## config.mk

```make
export PLATFORM = asap7
export DESIGN_NAME = b_fsub_serial
export DESIGN_NICKNAME = d
export VERILOG_FILES = /design/src/rtl/b_fsub_pkg.sv /design/src/rtl/b_fsub_bit.sv /design/src/rtl/b_fsub_serial.sv
export SDC_FILE = /design/constraint.sdc
export NUM_CORES = 1
export LEC_CHECK = 0
export BUFFER_PORTS_ARGS = -buffer_cell BUFx2_ASAP7_75t_R
export CAP_MARGIN = 5
export CORE_UTILIZATION = 55
export CORNER = BC
export CTS_CLUSTER_DIAMETER = 25
export DETAILED_ROUTE_END_ITERATION = 7
export PLACE_DENSITY = 0.79
export SYNTH_ARGS = -nofsm -noshare
export SYNTH_HDL_FRONTEND = slang
export SYNTH_SLANG_ARGS = --single-unit
```

## constraint.sdc

```tcl
# times in ps, capacitances in fF
create_clock -name clk -period 280 [get_ports clk]
set_input_delay 56 -clock clk [delete_from_list [all_inputs] [get_ports clk]]
set_output_delay 56 -clock clk [all_outputs]
set_load 3 [all_outputs]
```

## src/rtl/b_fsub_pkg.sv

```systemverilog
// Shared definitions for the bit-serial subtractor.
// Holds the FSM state encoding. Code 2'd3 is unused. If the state register
// ever holds it, the FSM returns to S_IDLE.
package b_fsub_pkg;

    typedef enum logic [1:0] {
        S_IDLE = 2'd0,
        S_RUN  = 2'd1,
        S_DONE = 2'd2
    } state_t;

endpackage

```

## src/rtl/b_fsub_bit.sv

```systemverilog
// Combinational 1-bit full subtractor: a - x - bi -> difference d, borrow bo.
// Ports:
//   a, x  in   operand bits
//   bi    in   borrow in
//   d     out  difference bit
//   bo    out  borrow out
module b_fsub_bit (
    input  logic a,
    input  logic x,
    input  logic bi,
    output logic d,
    output logic bo
);

    always_comb begin
        d  = a ^ x ^ bi;
        // Borrow is produced when x > a, or when a == x and a borrow comes in.
        bo = (~a & x) | (~(a ^ x) & bi);
    end

endmodule

```

## src/rtl/b_fsub_serial.sv

```systemverilog
// Bit-serial WIDTH-bit subtractor: y = a - x - bin (mod 2^WIDTH).
// The block processes one bit per clock through a single b_fsub_bit cell, LSB first.
// Handshake: start is accepted in IDLE or DONE. busy is high during the WIDTH RUN cycles.
// done pulses for one cycle when the result lands.
// Ports:
//   clk, rst      clock and synchronous active-high reset
//   start         request; a, x and bin are captured on the accepting edge
//   a, x, bin     minuend, subtrahend and borrow-in
//   busy, done    status (state decodes, never high together)
//   y, bout       registered difference and borrow-out; held until the next completion
module b_fsub_serial
    import b_fsub_pkg::*;
#(
    parameter int WIDTH = 4,
    parameter int CNTW  = 2
) (
    input  logic             clk,
    input  logic             rst,
    input  logic             start,
    input  logic [WIDTH-1:0] a,
    input  logic [WIDTH-1:0] x,
    input  logic             bin,
    output logic             busy,
    output logic             done,
    output logic [WIDTH-1:0] y,
    output logic             bout
);

    state_t           state, state_nxt;
    logic [WIDTH-1:0] a_sh, x_sh, r_sh;
    logic [CNTW-1:0]  cnt;
    logic             brw;
    logic             d, bo;
    logic             accept, last;

    b_fsub_bit u_bit (
        .a  (a_sh[0]),
        .x  (x_sh[0]),
        .bi (brw),
        .d  (d),
        .bo (bo)
    );

    assign accept = start && (state == S_IDLE || state == S_DONE);
    assign last   = (state == S_RUN) && (cnt == CNTW'(WIDTH - 1));

    // State register
    always_ff @(posedge clk) begin
        if (rst) state <= S_IDLE;
        else     state <= state_nxt;
    end

    // Next-state logic
    always_comb begin
        state_nxt = S_IDLE;
        case (state)
            S_IDLE:  state_nxt = start ? S_RUN : S_IDLE;
            S_RUN:   state_nxt = last ? S_DONE : S_RUN;
            S_DONE:  state_nxt = start ? S_RUN : S_IDLE;
            default: state_nxt = S_IDLE;
        endcase
    end

    // Outputs are decoded from the state register, so they are glitch-free and one-hot.
    always_comb begin
        busy = (state == S_RUN);
        done = (state == S_DONE);
    end

    // Datapath: operand shifters, result shifter, borrow FF, bit counter, result hold
    always_ff @(posedge clk) begin
        if (rst) begin
            a_sh <= '0;
            x_sh <= '0;
            r_sh <= '0;
            brw  <= 1'b0;
            cnt  <= '0;
            y    <= '0;
            bout <= 1'b0;
        end else if (accept) begin
            a_sh <= a;
            x_sh <= x;
            brw  <= bin;
            cnt  <= '0;
        end else if (state == S_RUN) begin
            a_sh <= a_sh >> 1;
            x_sh <= x_sh >> 1;
            r_sh <= {d, r_sh[WIDTH-1:1]};
            brw  <= bo;
            cnt  <= cnt + 1'b1;
            // On the last bit, the current d is not in r_sh yet, so fold it in directly.
            if (last) begin
                y    <= {d, r_sh[WIDTH-1:1]};
                bout <= bo;
            end
        end
    end

endmodule

```

==> results.sh, run 1 <==
export IMPL_cp_top_family="flip-flops"
export IMPL_totalWireLength_microns=241
export IMPL_yosysUniqueCellTypes=24
export IMPL_synth_seq_area_share_pct=40.98
export IMPL_yosysWarnings=1
export IMPL_dp_cells=163
export IMPL_avgViaCountPerCell=6.269
export IMPL_async_reset_ff_share_pct=0
export IMPL_start_util_pct=56.19
export IMPL_grt_pass1_vias=966
export IMPL_drcViolationCount=0
export IMPL_yosysMostFrequentCell="DFFHQNx1"
export IMPL_grt_ovfl_total=0
export IMPL_syn_nets=127
export IMPL_clk_pin_slew_ps=26
export IMPL_area_delta_synth_final_pct=13.66
export IMPL_route_vias_total=1047
export IMPL_power_density_nw_per_um2=12950
export IMPL_die_area_sq_um=52.01
export IMPL_rsz0062_at_grt="no"
export IMPL_rows=19
export IMPL_path_buf_inv=2
export IMPL_die_y_microns=7.212
export IMPL_cts_root_buf="BUFx2"
export IMPL_synth_main_ff_cell="DFFHQNx1"
export IMPL_clk_latency_ps=34
export IMPL_crit_type="flop to primary output"
export IMPL_hold_class="input port to flop"
export IMPL_fin_cells=167
export IMPL_cts_setup_buffers=0
export IMPL_max_freq_mhz=4200
export IMPL_cp_slowest_cell="DFFHQNx1"
export IMPL_synth_area_sq_um=14.94
export IMPL_startpoint_type="flop"
export IMPL_grt_max_degree=21
export IMPL_path_max_fanout=16
export IMPL_cp_arrival_ps=182
export IMPL_reg2reg_slack_ps=101
export IMPL_period_share_pct=85.03
export IMPL_dr_pass1_iters=2
export IMPL_min_period_ps=238.1
export IMPL_p_leak_nw=9.471
export IMPL_numCtsBuffers=3
export IMPL_max_stage_delay_ps=77
export IMPL_syn_area_per_cell_sq_um=0.1311
export IMPL_total_power_mw=0.2199
export IMPL_post_cts_resized=0
export IMPL_ant_nets=0
export IMPL_final_nets=143
export IMPL_utilization_pct=63.87
export IMPL_syn_inst=114
export IMPL_post_drt_wl_per_cell_microns=1.443
export IMPL_clock_skew_ps=2.404
export IMPL_critPathCaptureType="primary output"
export IMPL_ir_drop_uv=5173
export IMPL_max_slew_worst_pin_slew_ps=89.08
export IMPL_cp_required_ps=224
export IMPL_grt_usage_pct=6.052
export IMPL_synth_top_cell_area_share_pct=40.98
export IMPL_drv_slew=0
export IMPL_dp_hpwl_microns=173.7
export IMPL_fin_setup_tns_ps=0
export IMPL_status="complete, no violations"
export IMPL_cap_violations=0
export IMPL_gp_congestion=0.4848
export IMPL_setup_slack_ps=41.93
export IMPL_clk_path_buf_depth=2
export IMPL_cts_tree="done"
export IMPL_numClockSinks=21
export IMPL_core_sq_um=26.59
export IMPL_grt_pass1_wl_microns=406
export IMPL_crit_cells=3
export IMPL_portBuffers=18
export IMPL_max_slew_margin_pct=72.16
export IMPL_place_ws_ps=85.05
export IMPL_holdPathStages=2
export IMPL_setup_viol=0
export IMPL_hold_viol=0
export IMPL_die_width_microns=7.212
export IMPL_io_pins=19
export IMPL_synth_top_cell_by_area="DFFHQNx1"
export IMPL_detail_route_iter0_violations=66
export IMPL_ys_top_cells_by_area="DFFHQNx1, AOI211x1, OA211x2"
export IMPL_cp_cell_sequence="INVx3 > AND2x2 > BUFx2"
export IMPL_reg2regPathDepth=3
export IMPL_synth_common_cells="DFFHQNx1, INVx1, OA211x2, AOI211x1"
export IMPL_ys_ff_latch=21
export IMPL_diodes=0
export IMPL_hold_buffers=0
export IMPL_cts_max_level=1
export IMPL_drive_gt1_share_pct=34.88
==> worst paths after layout <==
check / end / start
max: done / state[1]
min: state[0] / rst
max reg2reg: y[3] / state[1]
min reg2reg: y[2] / y[2]
==> area by class of cell <==
cell class              count  area [sq um]
clock buffers               4        0.2916
fillers                   152         9.608
inverters                  22         1.006
multi-input cells          63         7.057
flip-flops and latches     21         6.124
well taps                  38         1.108
repair buffers             19         1.400
==> kinds of logic after synthesis <==
logic type	share of synthesized area, %
compound gates	29.37
flops	40.98
fa+ha+maj	1.366
buf+inv	11.80
simple gates	16.49
==> per-layer routing <==
layer	vias to the layer above	global-route usage (%)	wire length, microns
M7	-	0	0
M6	0	0	0
M5	0	2.766	14
M4	15	1.803	21
M3	65	10.63	107
M2	540	14.71	97
M1	427	-	-
==> state kept, by name, summed over array words and instances, names as in the netlist <==
register	flops
r_sh	3
brw	1
state	2
x_sh	4
cnt	2
bout	1
y	4
a_sh	4
==> power breakdown <==
group | internal [mW] | total [mW] | leakage, nW | switching (mW)
Sequential | 0.121 | 0.125 | 3.42 | 0.00362
Combinational | 0.0199 | 0.0412 | 5.87 | 0.0213
Clock | 0.0192 | 0.0541 | 0.174 | 0.0349
==> metrics by stage <==
| step | hold slack (ps) | area (sq um) |
|---|---|---|
| 2_1_floorplan | 38.63 | 14.94 |
| 3_3_place_gp | 40.28 | 16.69 |
| 3_5_place_dp | 40.40 | 16.69 |
| 4_1_cts | 34.92 | 16.99 |
| 5_1_grt | 35.78 | 16.99 |
| 6_report | 35.34 | 16.99 |
==> placed cells by master, fill, tap and decap left out, types with 2 or more instances in the layout <==
| cell | netlist | final |
|---|---|---|
| NOR2x1 | 2 | 2 |
| OA21x2 | 6 | 6 |
| AOI21x1 | 2 | 2 |
| OR3x1 | 6 | 6 |
| DFFHQNx1 | 21 | 21 |
| AOI211x1 | 7 | 7 |
| AO21x1 | 4 | 4 |
| AND4x1 | 6 | 6 |
| AO32x1 | 6 | 6 |
| NAND2x1 | 2 | 2 |
| AND2x2 | 5 | 5 |
| OA211x2 | 8 | 8 |
| INVx1 | 20 | 20 |
| BUFx2 | 2 | 22 |
| AND3x1 | 5 | 5 |
No activity file was read; power rests on OpenSTA's default activity.
==> inputs of run 2 (changes only) <==
--- a/config.mk
+++ b/config.mk
@@ -11,7 +11,7 @@
 export CORNER = BC
 export CTS_CLUSTER_DIAMETER = 25
 export DETAILED_ROUTE_END_ITERATION = 7
-export PLACE_DENSITY = 0.79
+export PLACE_DENSITY = 0.85
 export SYNTH_ARGS = -nofsm -noshare
 export SYNTH_HDL_FRONTEND = slang
 export SYNTH_SLANG_ARGS = --single-unit
==> run 2 against run 1 <==
Against the previous run: largest cell class unchanged; clock skew rose by 0.29 ps; critical endpoint unchanged; critical path type unchanged; fmax barely moved; register-to-register slack barely moved.
==> results.sh, run 2 (synthesis gave the netlist of run 1 again) <==
export IMPL_die_y_microns=7.212
export IMPL_hold_viol=0
export IMPL_grt_pass1_wl_microns=408
export IMPL_numCtsBuffers=3
export IMPL_dp_hpwl_microns=185.1
export IMPL_cts_setup_buffers=0
export IMPL_cts_tree="done"
export IMPL_die_width_microns=7.212
export IMPL_detail_route_iter0_violations=58
export IMPL_period_share_pct=84.99
export IMPL_ir_drop_uv=5356
export IMPL_startpoint_type="flop"
export IMPL_fin_setup_tns_ps=0
export IMPL_cp_top_family="flip-flops"
export IMPL_clk_pin_slew_ps=26
export IMPL_setup_viol=0
export IMPL_gp_congestion=0.4661
export IMPL_clock_skew_ps=2.691
export IMPL_drcViolationCount=0
export IMPL_io_pins=19
export IMPL_dr_pass1_iters=2
export IMPL_power_frac_seq_pct=56.9
export IMPL_cap_violations=0
export IMPL_grt_usage_pct=6.183
export IMPL_ant_nets=0
export IMPL_final_common_cell="BUFx2"
export IMPL_min_period_ps=238.0
export IMPL_cts_root_buf="BUFx2"
export IMPL_diodes=0
export IMPL_p_leak_nw=9.471
export IMPL_max_slew_margin_pct=72.31
export IMPL_largestRegisters="a_sh x4, x_sh x4, y x4"
export IMPL_start_util_pct=56.19
export IMPL_swShare_pct=27.00
export IMPL_dp_cells=163
export IMPL_fin_cells=167
export IMPL_max_slew_worst_pin_slew_ps=88.61
export IMPL_cp_arrival_ps=182
export IMPL_totalWireLength_microns=246
export IMPL_crit_type="flop to primary output"
export IMPL_cp_required_ps=224
export IMPL_cts_max_level=1
export IMPL_utilization_pct=63.87
export IMPL_rows=19
export IMPL_cp_cell_sequence="INVx3 > AND2x2 > BUFx2"
export IMPL_grt_max_degree=21
export IMPL_area_delta_synth_final_pct=13.66
export IMPL_drv_slew=0
export IMPL_grt_pass1_vias=1005
export IMPL_pwr_share_comb_pct=18.9
export IMPL_core_sq_um=26.59
export IMPL_max_stage_delay_ps=77
export IMPL_cp_slowest_cell="DFFHQNx1"
export IMPL_timing_hold_ws_ps=35.22
export IMPL_avgViaCountPerCell=6.263
export IMPL_path_max_fanout=16
export IMPL_post_drt_wl_per_cell_microns=1.473
export IMPL_clk_path_buf_depth=2
export IMPL_pwr_share_clk_pct=24.2
export IMPL_rsz0062_at_grt="no"
export IMPL_portBuffers=18
export IMPL_p_sw_mw=0.05916
export IMPL_post_cts_resized=0
export IMPL_route_vias_total=1046
export IMPL_power_density_nw_per_um2=12900
export IMPL_drive_gt1_share_pct=34.88
export IMPL_status="complete, no violations"
export IMPL_die_area_sq_um=52.01
export IMPL_max_freq_mhz=4202
export IMPL_final_cell_mix="BUFx2, DFFHQNx1, INVx1"
export IMPL_critPathCaptureType="primary output"
export IMPL_final_nets=143
export IMPL_hold_buffers=0
export IMPL_hold_class="input port to flop"
export IMPL_intPower_mw=0.1600
export IMPL_clk_latency_ps=35
export IMPL_numClockSinks=21
export IMPL_grt_ovfl_total=0
export IMPL_path_buf_inv=2
run 2: power groups by stage:
stage          registers, mW  logic (mW)  clock network [mW]
6_report               0.125      0.0415              0.0530
4_1_cts                0.125      0.0414              0.0533
5_1_grt                0.125      0.0434              0.0552
2_1_floorplan          0.129      0.0362                   0
3_3_place_gp           0.129      0.0408                   0
3_5_place_dp           0.129      0.0413                   0
run 2: worst paths after layout:
check | depth (start not counted) | end | from | slack [ps]
setup reg to reg | 3 | y[2] | state[1] | 99
hold reg to reg | 1 | bout | bout | 42
hold / removal | 3 | brw | bin | 35
setup / recovery | 3 | done | state[1] | 42
run 2: routing by layer:
layer | vias up | global-route usage, % | routed length [microns]
M3 | 67 | 11.69 | 117
M1 | 427 | - | -
M4 | 19 | 1.721 | 21
M5 | 0 | 3.521 | 17
M2 | 533 | 13.56 | 90
M7 | - | 0 | 0
M6 | 0 | 0 | 0
run 2: layout make-up:
class                           instances  area [sq um]
Sequential cell                        21         6.124
Multi-Input combinational cell         63         7.057
Clock buffer                            4        0.2916
Tap cell                               38         1.108
Inverter                               22         1.006
Fill cell                             142         9.608
Timing Repair Buffer                   19         1.400
run 2: stage by stage:
step / cell area [sq um] / worst slack, ps / total power [mW]
final: 16.99 / 42.04 / 0.2192
after global routing: 16.99 / 39.16 / 0.2235
after CTS: 16.99 / 45.35 / 0.2193
after detailed placement: 16.69 / 86.58 / 0.1704
after global placement: 16.69 / 87.37 / 0.1696
after floorplan: 14.94 / 117.0 / 0.1651
run 2: worst register-to-register path: cells and delay by family (launching register included):
kind | cells | stage delay (ps)
DFF | 1 | 77
buffers and inverters | 1 | 29
AOI/OAI and AO/OA | 1 | 16
and+or+nand+nor | 1 | 50
==> inputs of run 3 (changes only) <==
--- a/config.mk
+++ b/config.mk
@@ -5,13 +5,15 @@
 export SDC_FILE = /design/constraint.sdc
 export NUM_CORES = 1
 export LEC_CHECK = 0
+export ABC_AREA = 1
 export BUFFER_PORTS_ARGS = -buffer_cell BUFx2_ASAP7_75t_R
 export CAP_MARGIN = 5
-export CORE_UTILIZATION = 55
+export CORE_ASPECT_RATIO = 1.75
+export CORE_UTILIZATION = 51
 export CORNER = BC
 export CTS_CLUSTER_DIAMETER = 25
 export DETAILED_ROUTE_END_ITERATION = 7
-export PLACE_DENSITY = 0.85
+export PLACE_DENSITY = 0.83
 export SYNTH_ARGS = -nofsm -noshare
 export SYNTH_HDL_FRONTEND = slang
 export SYNTH_SLANG_ARGS = --single-unit
==> constraint.sdc (replaced) <==
# times in ps, capacitances in fF
create_clock -name clk -period 210 [get_ports clk]
set_input_delay 42 -clock clk [delete_from_list [all_inputs] [get_ports clk]]
set_output_delay 42 -clock clk [all_outputs]
set_load 3 [all_outputs]
==> run 3 against run 2 <==
Against the previous run: die area is 16% higher; combinational power rose by 69%; worst hold slack worse by 16 ps; largest cell class unchanged; wire length is 0.81% lower; synthesized area increased by 11%; sequential cell count did not move; critical path depth unchanged; setup slack got worse by 33 ps; clock-buffer cell count stayed put; core utilization is 1.5 points lower; power increased by 42%.
==> results.sh, run 3 <==
export IMPL_status="complete, no violations"
export IMPL_clk_pin_slew_ps=25
export IMPL_avgViaCountPerCell=5.151
export IMPL_largestRegisters="a_sh x4, x_sh x4, y x4"
export IMPL_synth_top_cell_area_share_pct=37.00
export IMPL_drive_gt1_share_pct=28.97
export IMPL_reg2regPathDepth=5
export IMPL_total_power_mw=0.3111
export IMPL_start_util_pct=53.21
export IMPL_cts_setup_buffers=0
export IMPL_cts_max_level=1
export IMPL_rows=27
export IMPL_ant_nets=0
export IMPL_final_nets=159
export IMPL_post_cts_resized=0
export IMPL_yosysWarnings=1
export IMPL_setup_viol=0
export IMPL_critPathCaptureType="primary output"
export IMPL_max_freq_mhz=4968
export IMPL_gp_congestion=0.5300
export IMPL_cts_tree="done"
export IMPL_synth_seq_area_share_pct=37.00
export IMPL_syn_inst=126
export IMPL_crit_type="flop to primary output"
export IMPL_totalWireLength_microns=244
export IMPL_portBuffers=18
export IMPL_cap_violations=0
export IMPL_ys_ff_latch=21
export IMPL_die_y_microns=9.534
export IMPL_hold_buffers=0
export IMPL_cts_root_buf="BUFx2"
export IMPL_drcViolationCount=0
export IMPL_cp_arrival_ps=159
export IMPL_fin_setup_tns_ps=0
export IMPL_p_leak_nw=10.67
export IMPL_async_reset_ff_share_pct=0
export IMPL_clk_path_buf_depth=2
export IMPL_power_density_nw_per_um2=16050
export IMPL_grt_pass1_vias=1054
export IMPL_drv_slew=0
export IMPL_holdPathStages=3
export IMPL_ys_top_cells_by_area="DFFHQNx1, AOI21x1, NAND2x1"
export IMPL_utilization_pct=62.35
export IMPL_area_delta_synth_final_pct=17.18
export IMPL_yosysUniqueCellTypes=23
export IMPL_max_slew_worst_pin_slew_ps=53.96
export IMPL_die_area_sq_um=60.11
export IMPL_placed_area_sq_um=19.10
export IMPL_grt_pass1_wl_microns=429
export IMPL_finalInstanceArea_sq_um=19.39
export IMPL_path_max_fanout=10
export IMPL_numCtsBuffers=3
export IMPL_die_width_microns=6.305
export IMPL_dp_hpwl_microns=207.1
export IMPL_rsz0062_at_grt="no"
export IMPL_grt_max_degree=14
export IMPL_route_vias_total=1025
export IMPL_dr_pass1_iters=3
export IMPL_hold_class="input port to flop"
export IMPL_detail_route_iter0_violations=6
export IMPL_syn_area_per_cell_sq_um=0.1313
export IMPL_grt_usage_pct=5.500
export IMPL_clk_latency_ps=34
export IMPL_diodes=0
export IMPL_min_period_ps=201.3
export IMPL_cp_required_ps=168
export IMPL_synth_area_sq_um=16.55
export IMPL_period_share_pct=95.84
export IMPL_syn_nets=139
export IMPL_final_cell_mix="BUFx2, INVx1, DFFHQNx1"
export IMPL_post_drt_wl_per_cell_microns=1.226
export IMPL_clock_skew_ps=2.229
export IMPL_hold_viol=0
export IMPL_dp_cells=195
export IMPL_synth_common_cells="DFFHQNx1, INVx1, NAND2x1, AOI21x1, NOR2x1"
export IMPL_max_slew_margin_pct=83.14
export IMPL_synth_top_cell_by_area="DFFHQNx1"
export IMPL_ir_drop_uv=3955
export IMPL_core_sq_um=31.10
export IMPL_final_common_cell="BUFx2"
export IMPL_place_ws_ps=42.31
export IMPL_setup_slack_ps=8.731
export IMPL_timing_hold_ws_ps=18.86
export IMPL_grt_ovfl_total=0
export IMPL_io_pins=19
export IMPL_numClockSinks=21
export IMPL_synth_main_ff_cell="DFFHQNx1"
export IMPL_startpoint_type="flop"
export IMPL_fin_cells=199
[run 3: per-layer routing]
metal	GRT usage [%]	vias up	routed length, microns
M7	0	-	0
M6	0	0	0
M5	2.403	0	11
M4	1.639	13	13
M3	12.72	36	137
M2	9.697	552	81
M1	-	424	-
[run 3: report_power, final]
| part | total [mW] | internal, mW | switching (mW) |
|---|---|---|---|
| logic | 0.0702 | 0.0249 | 0.0453 |
| clock network | 0.0714 | 0.0255 | 0.0459 |
| registers | 0.170 | 0.162 | 0.00768 |
[run 3: logic make-up after synthesis]
family          after synthesis  synth area share, %
buf+inv                      30                10.40
simple gates                 47                31.81
flops                        21                37.00
compound gates               27                19.56
fa+ha+maj                     1                1.233
[run 3: cell type report]
| class | instances | area, sq um |
|---|---|---|
| clock buffer | 4 | 0.2916 |
| fill | 180 | 11.71 |
| inverter | 25 | 1.210 |
| multi-input combinational | 75 | 8.704 |
| sequential | 21 | 6.124 |
| tap | 54 | 1.575 |
| timing repair buffer | 20 | 1.487 |
[run 3: path summary, 6_finish.rpt]
kind	startpoint	endpoint	slack (ps)
setup / recovery	state[1]	busy	9
hold / removal	a[3]	a_sh[3]	19
setup reg to reg	state[1]	bout	45
hold reg to reg	r_sh[1]	r_sh[1]	37
[run 3: critical path, stage by stage, from the launching register on]
cell      delay [ps]
DFFHQNx1          56
INVx3             17
NOR2x2            24
BUFx2             27
